===== src/rtl/decode_sequencer.sv =====
// Decode-stage sequencer: immediate-word squashing, load-use bubble and interrupt entry.
// Latency: outputs are combinational from registered sequence state plus current inputs.
// Backpressure: stall_pc/hold_fd freeze fetch; an immediate fetch bubble simply holds IMM.
module decode_sequencer #(
    parameter logic [15:0] IMM_MASK     = 16'h0000,
    parameter logic [15:0] RS_MASK      = 16'hFFFF,
    parameter logic [15:0] RT_MASK      = 16'hFFFF,
    parameter int unsigned DRAIN_CYCLES = 2
) (
    input  logic        clk,
    input  logic        reset,
    input  logic [15:0] instruction,
    input  logic        instr_valid,
    input  logic        ex_memr,
    input  logic        ex_regwrite,
    input  logic [2:0]  ex_dest,
    input  logic        int_req,
    output logic        force_nop,
    output logic        imm_phase,
    output logic        stall_pc,
    output logic        hold_fd,
    output logic        int_taken,
    output logic        push_pc,
    output logic        load_vec,
    output logic        int_ack
);

    typedef enum logic [2:0] {
        RUN       = 3'd0,
        IMM       = 3'd1,
        INT_DRAIN = 3'd2,
        INT_PUSH  = 3'd3,
        INT_VEC   = 3'd4
    } seqState_t;

    typedef struct packed {
        logic forceNop;
        logic immPhase;
        logic stallPc;
        logic holdFd;
        logic intTaken;
        logic pushPc;
        logic loadVec;
        logic intAck;
    } seqCtrl_t;

    localparam logic [3:0] DRAIN_LOAD = 4'(DRAIN_CYCLES - 1);

    seqState_t  state;
    seqState_t  nextState;
    logic       pending;
    logic       pendingNext;
    logic [3:0] drainCnt;
    logic [3:0] drainCntNext;
    seqCtrl_t   ctrl;
    seqCtrl_t   ctrlGated;

    logic [3:0] opcode;
    logic [2:0] rsrc1;
    logic [2:0] rsrc2;
    logic       loadUse;
    logic       twoWord;

    assign opcode = instruction[15:12];
    assign rsrc1  = instruction[11:9];
    assign rsrc2  = instruction[8:6];

    assign loadUse = instr_valid & ex_memr & ex_regwrite &
                     ((RS_MASK[opcode] & (ex_dest == rsrc1)) |
                      (RT_MASK[opcode] & (ex_dest == rsrc2)));
    assign twoWord = instr_valid & IMM_MASK[opcode];

    always_ff @(posedge clk) begin
        if (!reset) begin
            state    <= RUN;
            pending  <= 1'b0;
            drainCnt <= 4'd0;
        end else begin
            state    <= nextState;
            pending  <= pendingNext;
            drainCnt <= drainCntNext;
        end
    end

    always_comb begin
        nextState    = state;
        drainCntNext = drainCnt;
        ctrl         = '0;
        // Requests during the sequence fold into the one being serviced.
        pendingNext  = (state == INT_VEC) ? 1'b0 : (pending | int_req);

        case (state)
            RUN: begin
                if (pending) begin
                    ctrl.intTaken = 1'b1;
                    ctrl.forceNop = 1'b1;
                    ctrl.stallPc  = 1'b1;
                    nextState     = INT_DRAIN;
                    drainCntNext  = DRAIN_LOAD;
                end else if (loadUse) begin
                    ctrl.forceNop = 1'b1;
                    ctrl.stallPc  = 1'b1;
                    ctrl.holdFd   = 1'b1;
                end else if (twoWord) begin
                    nextState = IMM;
                end
            end
            IMM: begin
                ctrl.immPhase = 1'b1;
                ctrl.forceNop = 1'b1;
                if (instr_valid) begin
                    nextState = RUN;
                end
            end
            INT_DRAIN: begin
                ctrl.forceNop = 1'b1;
                ctrl.stallPc  = 1'b1;
                if (drainCnt == 4'd0) begin
                    nextState = INT_PUSH;
                end else begin
                    drainCntNext = drainCnt - 4'd1;
                end
            end
            INT_PUSH: begin
                ctrl.pushPc   = 1'b1;
                ctrl.forceNop = 1'b1;
                ctrl.stallPc  = 1'b1;
                nextState     = INT_VEC;
            end
            INT_VEC: begin
                ctrl.loadVec  = 1'b1;
                ctrl.intAck   = 1'b1;
                ctrl.forceNop = 1'b1;
                nextState     = RUN;
            end
            default: begin
                nextState = RUN;
            end
        endcase
    end

    // Quiet all controls while reset is low so a reset landing mid-sequence emits no partial push/vector pulse.
    assign ctrlGated = reset ? ctrl : '0;

    assign force_nop = ctrlGated.forceNop;
    assign imm_phase = ctrlGated.immPhase;
    assign stall_pc  = ctrlGated.stallPc;
    assign hold_fd   = ctrlGated.holdFd;
    assign int_taken = ctrlGated.intTaken;
    assign push_pc   = ctrlGated.pushPc;
    assign load_vec  = ctrlGated.loadVec;
    assign int_ack   = ctrlGated.intAck;

endmodule


===== config.mk =====
export PLATFORM = ihp-sg13g2
export DESIGN_NAME = decode_sequencer
export DESIGN_NICKNAME = d
export VERILOG_FILES = /design/src/rtl/decode_sequencer.sv
export SDC_FILE = /design/constraint.sdc
export NUM_CORES = 1
export LEC_CHECK = 0
export ABC_AREA = 1
export BUFFER_PORTS_ARGS = -buffer_cell sg13g2_buf_4
export CAP_MARGIN = 20
export CORE_AREA = 25 25 88 91
export CTS_CLUSTER_SIZE = 5
export DETAILED_ROUTE_END_ITERATION = 6
export DIE_AREA = 0 0 113 116
export GPL_ROUTABILITY_DRIVEN = 0
export PLACE_DENSITY_LB_ADDON = 0.3
export SYNTH_ARGS = -nofsm -noshare
export SYNTH_HDL_FRONTEND = slang
export SYNTH_SLANG_ARGS = --single-unit

===== constraint.sdc =====
create_clock -name clk -period 0.8 [get_ports clk]
set_input_delay 0.08 -clock clk [delete_from_list [all_inputs] [get_ports clk]]
set_output_delay 0.08 -clock clk [all_outputs]
set_load 0.03 [all_outputs]

==> results.ini, run 1 <==
[critical_path]
crit_required_ns = 0.72
crit_path_frequent_cell = nand2_2
ff2ff_path_depth = 8
crit_family = simple AND/OR/NAND/NOR gates
slowest_delay_ns = 0.20
startpoint_type = register
path_cells = nor3_2 > buf_2 > nand3_1 > nand2_1 > nand2_2 > nand2_2 > buf_8
worstSetupEndpointType = primary output
cp.depth = 7
crit_arrival_ns = 0.90
cp_slowest_cell = dfrbpq_2
cp_num_buf_inv = 2
path_max_fanout = 4
critPathKind = reg2out

[yosys]
yosysMostFrequentCell = nand2_1
syn_avg_cell_area_um2 = 13.78
synthFlopType = dfrbpq_1
ys_ff_latch = 8
synthCells = 72
synth-compound-area-share = 0.09141
synth_comb_area_leader = simple AND/OR/NAND/NOR gates
synth.mux.area_fraction = 0
ys_seq_area_frac = 0.3949
synth_xor_area_frac = 0.08775
synth_area_um2 = 992.5
ys_warn_count = 1
synth_top_area_cell = dfrbpq_1
synthDistinctLibCells = 22
synth-simple-area-share = 0.3565
synth_top_area_frac = 0.3949
netlist_top_cells_area = dfrbpq_1 (39%), xnor2_1 (8.8%), nand2_1 (8.0%)
synth_commonest_cells = nand2_1 (11), dfrbpq_1 (8), a21oi_1 (7), xnor2_1 (6), nand3_1 (5)

[finish]
layout.nets = 159
multi_input_area_um2 = 580.6
layout.cells.non_filler = 132
drive_gt1_frac = 0.4545
antenna_cells = 0
seq_area_um2 = 397.4
area_growth_pct = 81.54
final.fill_count = 252

[grt]
grt_use_total = 0.02583
grt-ovfl-total = 0
antenna_found_initial = 0
grt_start_max_net_pins = 7
grt_pass1_vias = 593
grt_pass1_wl_um = 3693

[placed_design]
dp_cells = 119
dp_hpwl_um = 2002
io_buffers = 22

[clocking]
clk_latency_ns = 0.15
ctsHoldBuffers = 0
cts-root-buf = buf_2
cts_tree = done
cts_buffer_depth = 2
path_clk_slew_ns = 0.05
cts-htree-levels = 1
clkSinkCount = 8
numCtsBuffers = 3

[sta]
fmaxAchievable_mhz = 1019
drv_fanout = 0
slew_violations = 0
slew_headroom = 0.9414
finalCriticalPeriod_ns = 0.9815
setup_viol = 14
hold_violations = 0
worstMarginPinSlew_ns = 0.1469
skew_ns = 0.001123
timing.hold.ws_ns = 0.09378
min_period_over_period = 1.227
tns_ns = -1.627
worst_slack_ns = -0.1815
rsz0062_at_grt = yes

[floorplanning]
coreArea_um2 = 4010
num_tap_cells = 0
num_io_pins = 33
die_area_um2 = 13110
die_x_um = 113
die_h_um = 116
start_util = 0.2475
rows = 17

[detailed_routing]
wl_metal3_um = 1171
avgViaCountPerCell = 4.659
drt_iter0_drc = 36
wire_per_inst_um = 18.92
drtPass1Iterations = 3
wirelength_um = 2497
vias = 615
wl_metal2_um = 1321
drc = 0
ant_nets = 0
metal4_length_um = 3
highest_layer = Metal4

[power_and_ir_drop]
total_power_w = 0.001046
power_density_nw_per_um2 = 580.3
ir_worst_vdd_mv = 7.021
p_leak_nw = 152.3

[outcome]
status = complete, but fails checks
violations = setup timing

[hold_path]
hold_depth = 3
hold_class = in2reg

[job]
max_cap_viol_count = 0

## through the flow
step / util / worst slack (ns) / instance area [um2]
after floorplan: - / -0.02139 / 1058
after global placement: 0.3769 / -0.02505 / 1511
after detailed placement: 0.3769 / -0.03327 / 1511
after CTS: 0.4240 / -0.1692 / 1700
after global routing: 0.4493 / -0.3022 / 1802
final: 0.4493 / -0.1815 / 1802
## kinds of logic after synthesis
family | after synthesis
AND/OR/NAND/NOR | 38
other | 1
flip-flops | 8
buffers and inverters | 9
XOR/XNOR | 6
AO/OA/AOI/OAI | 10
## flip-flops by register name, summed over array words and instances, names as in the netlist
register,flops
drainCnt,4
state,3
pending,1
## final cells by class
cell class                      count  area share
Timing Repair Buffer               52      0.3756
Multi-Input combinational cell     54      0.3223
Sequential cell                     8      0.2205
Inverter                            7     0.03424
Tie cell                            8     0.03223
Clock buffer                        3     0.01511
## metal layers
| metal | global-route usage | up-vias |
|---|---|---|
| Metal5 | 0 | - |
| Metal4 | 0 | 0 |
| Metal3 | 0.04507 | 3 |
| Metal1 | - | 354 |
| Metal2 | 0.05942 | 258 |
## power breakdown
| part | total [W] | switching, W | internal (W) |
|---|---|---|---|
| clock | 0.000155 | 0.0000814 | 0.0000740 |
| sequential | 0.000581 | 0.0000114 | 0.000570 |
| combinational | 0.000309 | 0.000138 | 0.000171 |
| total | 0.00105 | 0.000231 | 0.000815 |
## repair_timing
action                                  CTS  global route
setup buffers                             8             3
endpoints found under the hold margin     0             0
resized for setup                        19            12
pin swaps                                 9            14
endpoints found under the setup margin   12            14
## worst register-to-register path: stages (launching register included)
cell	delay (ns)
dfrbpq_2	0.21
buf_1	0.10
nand3_1	0.15
buf_1	0.10
buf_1	0.06
buf_1	0.06
buf_1	0.06
buf_1	0.06
nor2b_1	0.07
## path summary, 6_finish.rpt
| path | startpoint | slack, ns | to |
|---|---|---|---|
| max | state[2] | -0.18 | force_nop |
| max reg2reg | state[2] | -0.18 | pending |
| min | reset | 0.09 | pending |
| min reg2reg | drainCnt[2] | 0.31 | drainCnt[2] |
## placed cells by master (no fill, tap or decap)
master	instances
nand2b_2	1
inv_8	1
a21oi_1	7
nor2_2	6
tiehi	8
dfrbpq_1	5
buf_8	11
xnor2_1	6
inv_2	3
dfrbpq_2	3
nand2_2	4
nor3_2	4
and2_2	1
and3_1	1
nor2b_1	1
nor4_2	1
nand2b_1	3
o21ai_1	3
nand4_1	1
nand3_1	5
inv_1	2
nor4_1	1
buf_1	20
buf_4	15
inv_4	1
buf_2	9
nor2_1	2
nand2_1	7
Power figures use the tool's default switching activity.
==> run 2, diff against run 1 <==
--- a/config.mk
+++ b/config.mk
@@ -9,11 +9,14 @@
 export BUFFER_PORTS_ARGS = -buffer_cell sg13g2_buf_4
 export CAP_MARGIN = 20
 export CORE_AREA = 25 25 88 91
+export CTS_BUF_LIST = sg13g2_buf_4 sg13g2_buf_8
 export CTS_CLUSTER_SIZE = 5
 export DETAILED_ROUTE_END_ITERATION = 6
 export DIE_AREA = 0 0 113 116
 export GPL_ROUTABILITY_DRIVEN = 0
 export PLACE_DENSITY_LB_ADDON = 0.3
+export REMOVE_ABC_BUFFERS = 1
+export SLEW_MARGIN = 25
 export SYNTH_ARGS = -nofsm -noshare
 export SYNTH_HDL_FRONTEND = slang
 export SYNTH_SLANG_ARGS = --single-unit
==> run 2 against run 1 <==
Against the previous run:
- the run still ends with setup timing unresolved
- utilization is 0.27 points lower
- first-iteration DRC count decreased by 61%
- sequential cell count unchanged
- largest power group unchanged
- sequential share of layout area is 0.13 points higher
- via count up 2.0%
- wire length is 2.9% higher
- non-clock buffer count grew 2
- clock-buffer cell count unchanged
- combinational power decreased by 1%
- critical path type unchanged
- register-to-register slack better by 0.04 ns
==> results.ini, run 2 (synthesized netlist as in run 1, its figures left out) <==
[grt]
antenna_found_initial = 0  ; unchanged
grt-ovfl-total = 0  ; unchanged
grt_use_total = 0.02802  ; +0.002192
grt_pass1_vias = 654  ; +10%
grt_pass1_wl_um = 4046  ; +9.6%
grt_start_max_net_pins = 8  ; +1

[outcome]
violations = setup timing
status = complete, but fails checks

[finish]
layout.nets = 161  ; +1.3%
layout.cells.non_filler = 134  ; +1.5%
drive_gt1_frac = 0.4254  ; -0.02917
largest-register = drainCnt
final_cell_mix = buf_1 (25), buf_4 (18), buf_8 (9)
largest_reg_flops = 4  ; unchanged
final_common_cell = buf_1
top_regs = drainCnt x4, state x3, pending x1
area_growth_pct = 80.44
antenna_cells = 0  ; unchanged

[sta]
rsz0062_at_grt = yes
slew_violations = 0  ; unchanged
worstMarginPinSlew_ns = 0.1486  ; +0.001723 ns
slew_headroom = 0.9407  ; about the same
hold_violations = 0  ; unchanged
drv_fanout = 0  ; unchanged
fmaxAchievable_mhz = 1015  ; -0.41%
finalCriticalPeriod_ns = 0.9855  ; +0.004059 ns
setup_viol = 14  ; unchanged
skew_ns = 0.001630  ; +0.0005065 ns
worst_slack_ns = -0.1855  ; -0.004059 ns
min_period_over_period = 1.232  ; +0.005074

[clocking]
clk_latency_ns = 0.16  ; about the same
cts_buffer_depth = 2  ; unchanged
cts-root-buf = buf_4
cts_tree = done
clkSinkCount = 8  ; unchanged
numCtsBuffers = 3  ; unchanged
path_clk_slew_ns = 0.03  ; -0.02 ns
cts-htree-levels = 1  ; unchanged

[power_and_ir_drop]
power_density_nw_per_um2 = 617.6  ; +6.4%
p_leak_nw = 151.2  ; -0.68%
ir_worst_vdd_mv = 7.391  ; +5.3%
total_power_w = 0.001106  ; +5.8%

[job]
max_cap_viol_count = 0  ; unchanged

[floorplanning]
num_io_pins = 33  ; unchanged
num_tap_cells = 0  ; unchanged
start_util = 0.2475  ; unchanged
rows = 17  ; unchanged
die_x_um = 113  ; unchanged
die_area_um2 = 13110  ; unchanged
die_h_um = 116  ; unchanged
coreArea_um2 = 4010  ; unchanged

[placed_design]
dp_hpwl_um = 2119  ; +5.8%
dp_cells = 118  ; -0.84%
io_buffers = 22  ; unchanged

[detailed_routing]
drt_iter0_drc = 14  ; -61%
avgViaCountPerCell = 4.679  ; +0.43%
highest_layer = Metal4
wire_per_inst_um = 19.18  ; +1.4%
drc = 0  ; unchanged
drtPass1Iterations = 4  ; +1
ant_nets = 0  ; unchanged
wl_metal2_um = 1551  ; +17%
wl_metal3_um = 995  ; -15%
vias = 627  ; +2.0%
wirelength_um = 2570  ; +2.9%
metal4_length_um = 23  ; +670%

[critical_path]
worstSetupEndpointType = primary output
path_max_fanout = 3  ; -1
crit_arrival_ns = 0.91  ; about the same
startpoint_type = register
crit_required_ns = 0.72  ; about the same
critPathKind = reg2out

[hold_path]
hold_class = in2reg

## run 2: power by group
part | switching (W) | internal, W
logic | 0.000141 | 0.000164
registers | 0.0000131 | 0.000572
clock network | 0.0000793 | 0.000137
## run 2: repair_timing
| item | in CTS | in global routing |
|---|---|---|
| pin swaps | 9 | 10 |
| hold buffers | 0 | 0 |
| setup endpoints to repair | 13 | 14 |
| gates resized for setup | 23 | 9 |
| setup buffers | 10 | 5 |
## run 2: final timing paths
check / end / slack (ns) / startpoint / depth (start not counted)
min reg2reg: drainCnt[2] / 0.31 / drainCnt[2] / 2
max reg2reg: drainCnt[2] / -0.14 / state[1] / 8
max: load_vec / -0.19 / state[1] / 7
min: pending / 0.09 / reset / 3
## run 2: through the flow
| stage | utilization | TNS (ns) | hold slack [ns] | setup slack (ns) | area (um2) |
|---|---|---|---|---|---|
| floorplan | - | -0.4860 | 0.1674 | -0.3007 | 1029 |
| CTS | 0.4285 | -1.444 | 0.08376 | -0.1800 | 1718 |
| detailed placement | 0.3706 | -0.4969 | 0.2518 | -0.09117 | 1486 |
| finish | 0.4466 | -1.809 | 0.09074 | -0.1855 | 1791 |
| global route | 0.4466 | -2.778 | 0.09275 | -0.2427 | 1791 |
| global placement | 0.3706 | -0.3683 | 0.2491 | -0.06352 | 1486 |
## run 2: layer usage
metal,vias to the layer above,global-route usage
Metal3,6,0.03947
Metal5,-,0
Metal1,359,-
Metal2,262,0.07630
Metal4,0,0
## run 2: cell type report
type | count | area [um2]
Inverter | 7 | 54.43
Timing Repair Buffer | 54 | 656.8
Tie cell | 8 | 58.06
Multi-Input combinational cell | 54 | 580.6
Sequential cell | 8 | 397.4
Clock buffer | 3 | 43.55
Fill cell | 256 | 2219
## run 2: worst max-delay path, cell delays in order (launching register included)
cell and delay (ns):
dfrbpq_2 0.21, inv_4 0.03, buf_8 0.06, nand3_1 0.10, buf_1 0.10, nor2_2 0.05
buf_2 0.10, buf_8 0.08
==> run 3, diff against run 2 <==
--- a/config.mk
+++ b/config.mk
@@ -15,7 +15,7 @@
 export DIE_AREA = 0 0 113 116
 export GPL_ROUTABILITY_DRIVEN = 0
 export PLACE_DENSITY_LB_ADDON = 0.3
-export REMOVE_ABC_BUFFERS = 1
+export SKIP_CTS_REPAIR_TIMING = 1
 export SLEW_MARGIN = 25
 export SYNTH_ARGS = -nofsm -noshare
 export SYNTH_HDL_FRONTEND = slang
==> run 3 against run 2 <==
Against the previous run:
- the flow still finishes with violations (setup timing)
- first-iteration DRC count rose by 140%
- final cell count fell by 6.0%
- cell area fell by 4.4%
- sequential power barely moved
- clock power rose by 2%
==> results.ini, run 3 (synthesized netlist as in run 1, its figures left out) <==
[floorplanning]
die_x_um = 113  ; unchanged
coreArea_um2 = 4010  ; unchanged
num_io_pins = 33  ; unchanged
rows = 17  ; unchanged
die_area_um2 = 13110  ; unchanged
num_tap_cells = 0  ; unchanged
die_h_um = 116  ; unchanged
start_util = 0.2475  ; unchanged

[critical_path]
crit_path_frequent_cell = nand2_2
crit_arrival_ns = 0.90  ; about the same
r2r-start = state[1]
r2r-end = state[0]
cp_slowest_cell = dfrbpq_2
r2r_slack_ns = -0.08  ; +0.06 ns
startpoint_type = register
path_cells = nor3_2 > buf_2 > nand3_1 > nand2_1 > nand2_2 > nand2_2 > buf_8
crit_required_ns = 0.72  ; about the same
worstSetupEndpointType = primary output
ff2ff_path_depth = 7  ; -1
path_max_fanout = 3  ; unchanged
slowest_delay_ns = 0.20  ; about the same
critPathKind = reg2out

[clocking]
numCtsBuffers = 3  ; unchanged
cts_buffer_depth = 2  ; unchanged
cts-root-buf = buf_4
clkSinkCount = 8  ; unchanged
path_clk_slew_ns = 0.03  ; about the same
cts_tree = done
cts-htree-levels = 1  ; unchanged
clk_latency_ns = 0.16  ; about the same

[grt]
antenna_found_initial = 0  ; unchanged
grt-ovfl-total = 0  ; unchanged
grt_start_max_net_pins = 7  ; -1
grt_use_total = 0.02403  ; -0.003992
grt_pass1_vias = 571  ; -13%
grt_pass1_wl_um = 3441  ; -15%

[finish]
final.fill_count = 265  ; +3.5%
drive_gt1_frac = 0.4444  ; +0.01907
multi_input_area_um2 = 578.8  ; -0.31%
area_growth_pct = 72.58
final_area_um2 = 1713  ; -4.4%
final_common_cell = buf_4
seq_area_um2 = 397.4  ; unchanged
layout.nets = 153  ; -5.0%
largest_reg_flops = 4  ; unchanged
largest-register = drainCnt
antenna_cells = 0  ; unchanged
top_regs = drainCnt x4, state x3, pending x1
layout.cells.non_filler = 126  ; -6.0%
final_cell_mix = buf_4 (18), buf_1 (16), tiehi (8), buf_8 (8)

[detailed_routing]
vias = 596  ; -4.9%
drc = 0  ; unchanged
ant_nets = 0  ; unchanged
drtPass1Iterations = 4  ; unchanged
avgViaCountPerCell = 4.730  ; +1.1%
drt_iter0_drc = 34  ; +20
wire_per_inst_um = 18.78  ; -2.1%
wirelength_um = 2366  ; -7.9%

[sta]
min_period_over_period = 1.223  ; -0.009004
fmaxAchievable_mhz = 1022  ; +0.74%
rsz0062_at_grt = yes
worstMarginPinSlew_ns = 0.1494  ; +0.0007970 ns
slew_violations = 0  ; unchanged
hold_violations = 0  ; unchanged
timing.hold.ws_ns = 0.08512  ; -0.005617 ns
drv_fanout = 0  ; unchanged
worst_slack_ns = -0.1783  ; +0.007203 ns
skew_ns = 0.0003523  ; -0.001278 ns
slew_headroom = 0.9404  ; about the same
finalCriticalPeriod_ns = 0.9783  ; -0.007203 ns
setup_viol = 13  ; -1

[power_and_ir_drop]
total_power_w = 0.001095  ; -1.0%
ir_worst_vdd_mv = 7.904  ; +6.9%
p_leak_nw = 153.6  ; +1.6%
power_density_nw_per_um2 = 639.2  ; +3.5%

[placed_design]
dp_cells = 119  ; +0.85%
dp_worst_setup_slack_ns = -0.03327  ; +0.05789 ns
io_buffers = 22  ; unchanged
placed_cell_area_um2 = 1511  ; +1.7%
dp_hpwl_um = 2002  ; -5.5%

[outcome]
violations = setup timing
status = complete, but fails checks

[job]
max_cap_viol_count = 0  ; unchanged

[hold_path]
hold_depth = 3  ; unchanged
whs_endpoint = pending
hold_class = in2reg
worstHoldStart = reset

[run 3: worst max-delay path, delay by kind of cell, from the launching register on]
family | cells | cell delay (ns)
and+or+nand+nor | 5 | 0.35
DFF | 1 | 0.20
buffers and inverters | 2 | 0.19
[run 3: per-stage QoR]
step                        util  setup TNS (ns)
after floorplan                -        -0.03710
after global placement    0.3769        -0.06725
after detailed placement  0.3769         -0.1093
after CTS                 0.3878          -1.413
after global routing      0.4271          -2.238
final                     0.4271          -1.263
[run 3: worst max path at each step]
stage | slack [ns] | from | end | cells after the start
2_1_floorplan | -0.02 | state[0] | force_nop | 5
5_1_grt | -0.27 | state[1] | force_nop | 7
4_1_cts | -0.22 | state[1] | force_nop | 7
3_5_place_dp | -0.03 | state[1] | force_nop | 7
3_3_place_gp | -0.03 | state[1] | force_nop | 7
6_report | -0.18 | state[1] | force_nop | 7
[run 3: power by group]
| part | internal (W) | switching, W | total [W] |
|---|---|---|---|
| registers | 0.000572 | 0.0000114 | 0.000583 |
| logic | 0.000158 | 0.000133 | 0.000291 |
| clock network | 0.000137 | 0.0000843 | 0.000221 |
| total | 0.000866 | 0.000228 | 0.00109 |
[run 3: cell type report]
cell class	count	share of cell area
timing repair buffer	46	0.3422
multi-input combinational	54	0.3379
sequential	8	0.2320
tie	8	0.03390
clock buffer	3	0.02542
inverter	7	0.02860
[run 3: metal layers]
metal   wire length [um]  share of wire  track usage  vias to the layer above
Metal5                 0              0            0                        -
Metal4                22         0.0093            0                        0
Metal3              1163           0.49      0.04451                        2
Metal2              1180           0.50      0.05204                      251
Metal1                 -              -            -                      343
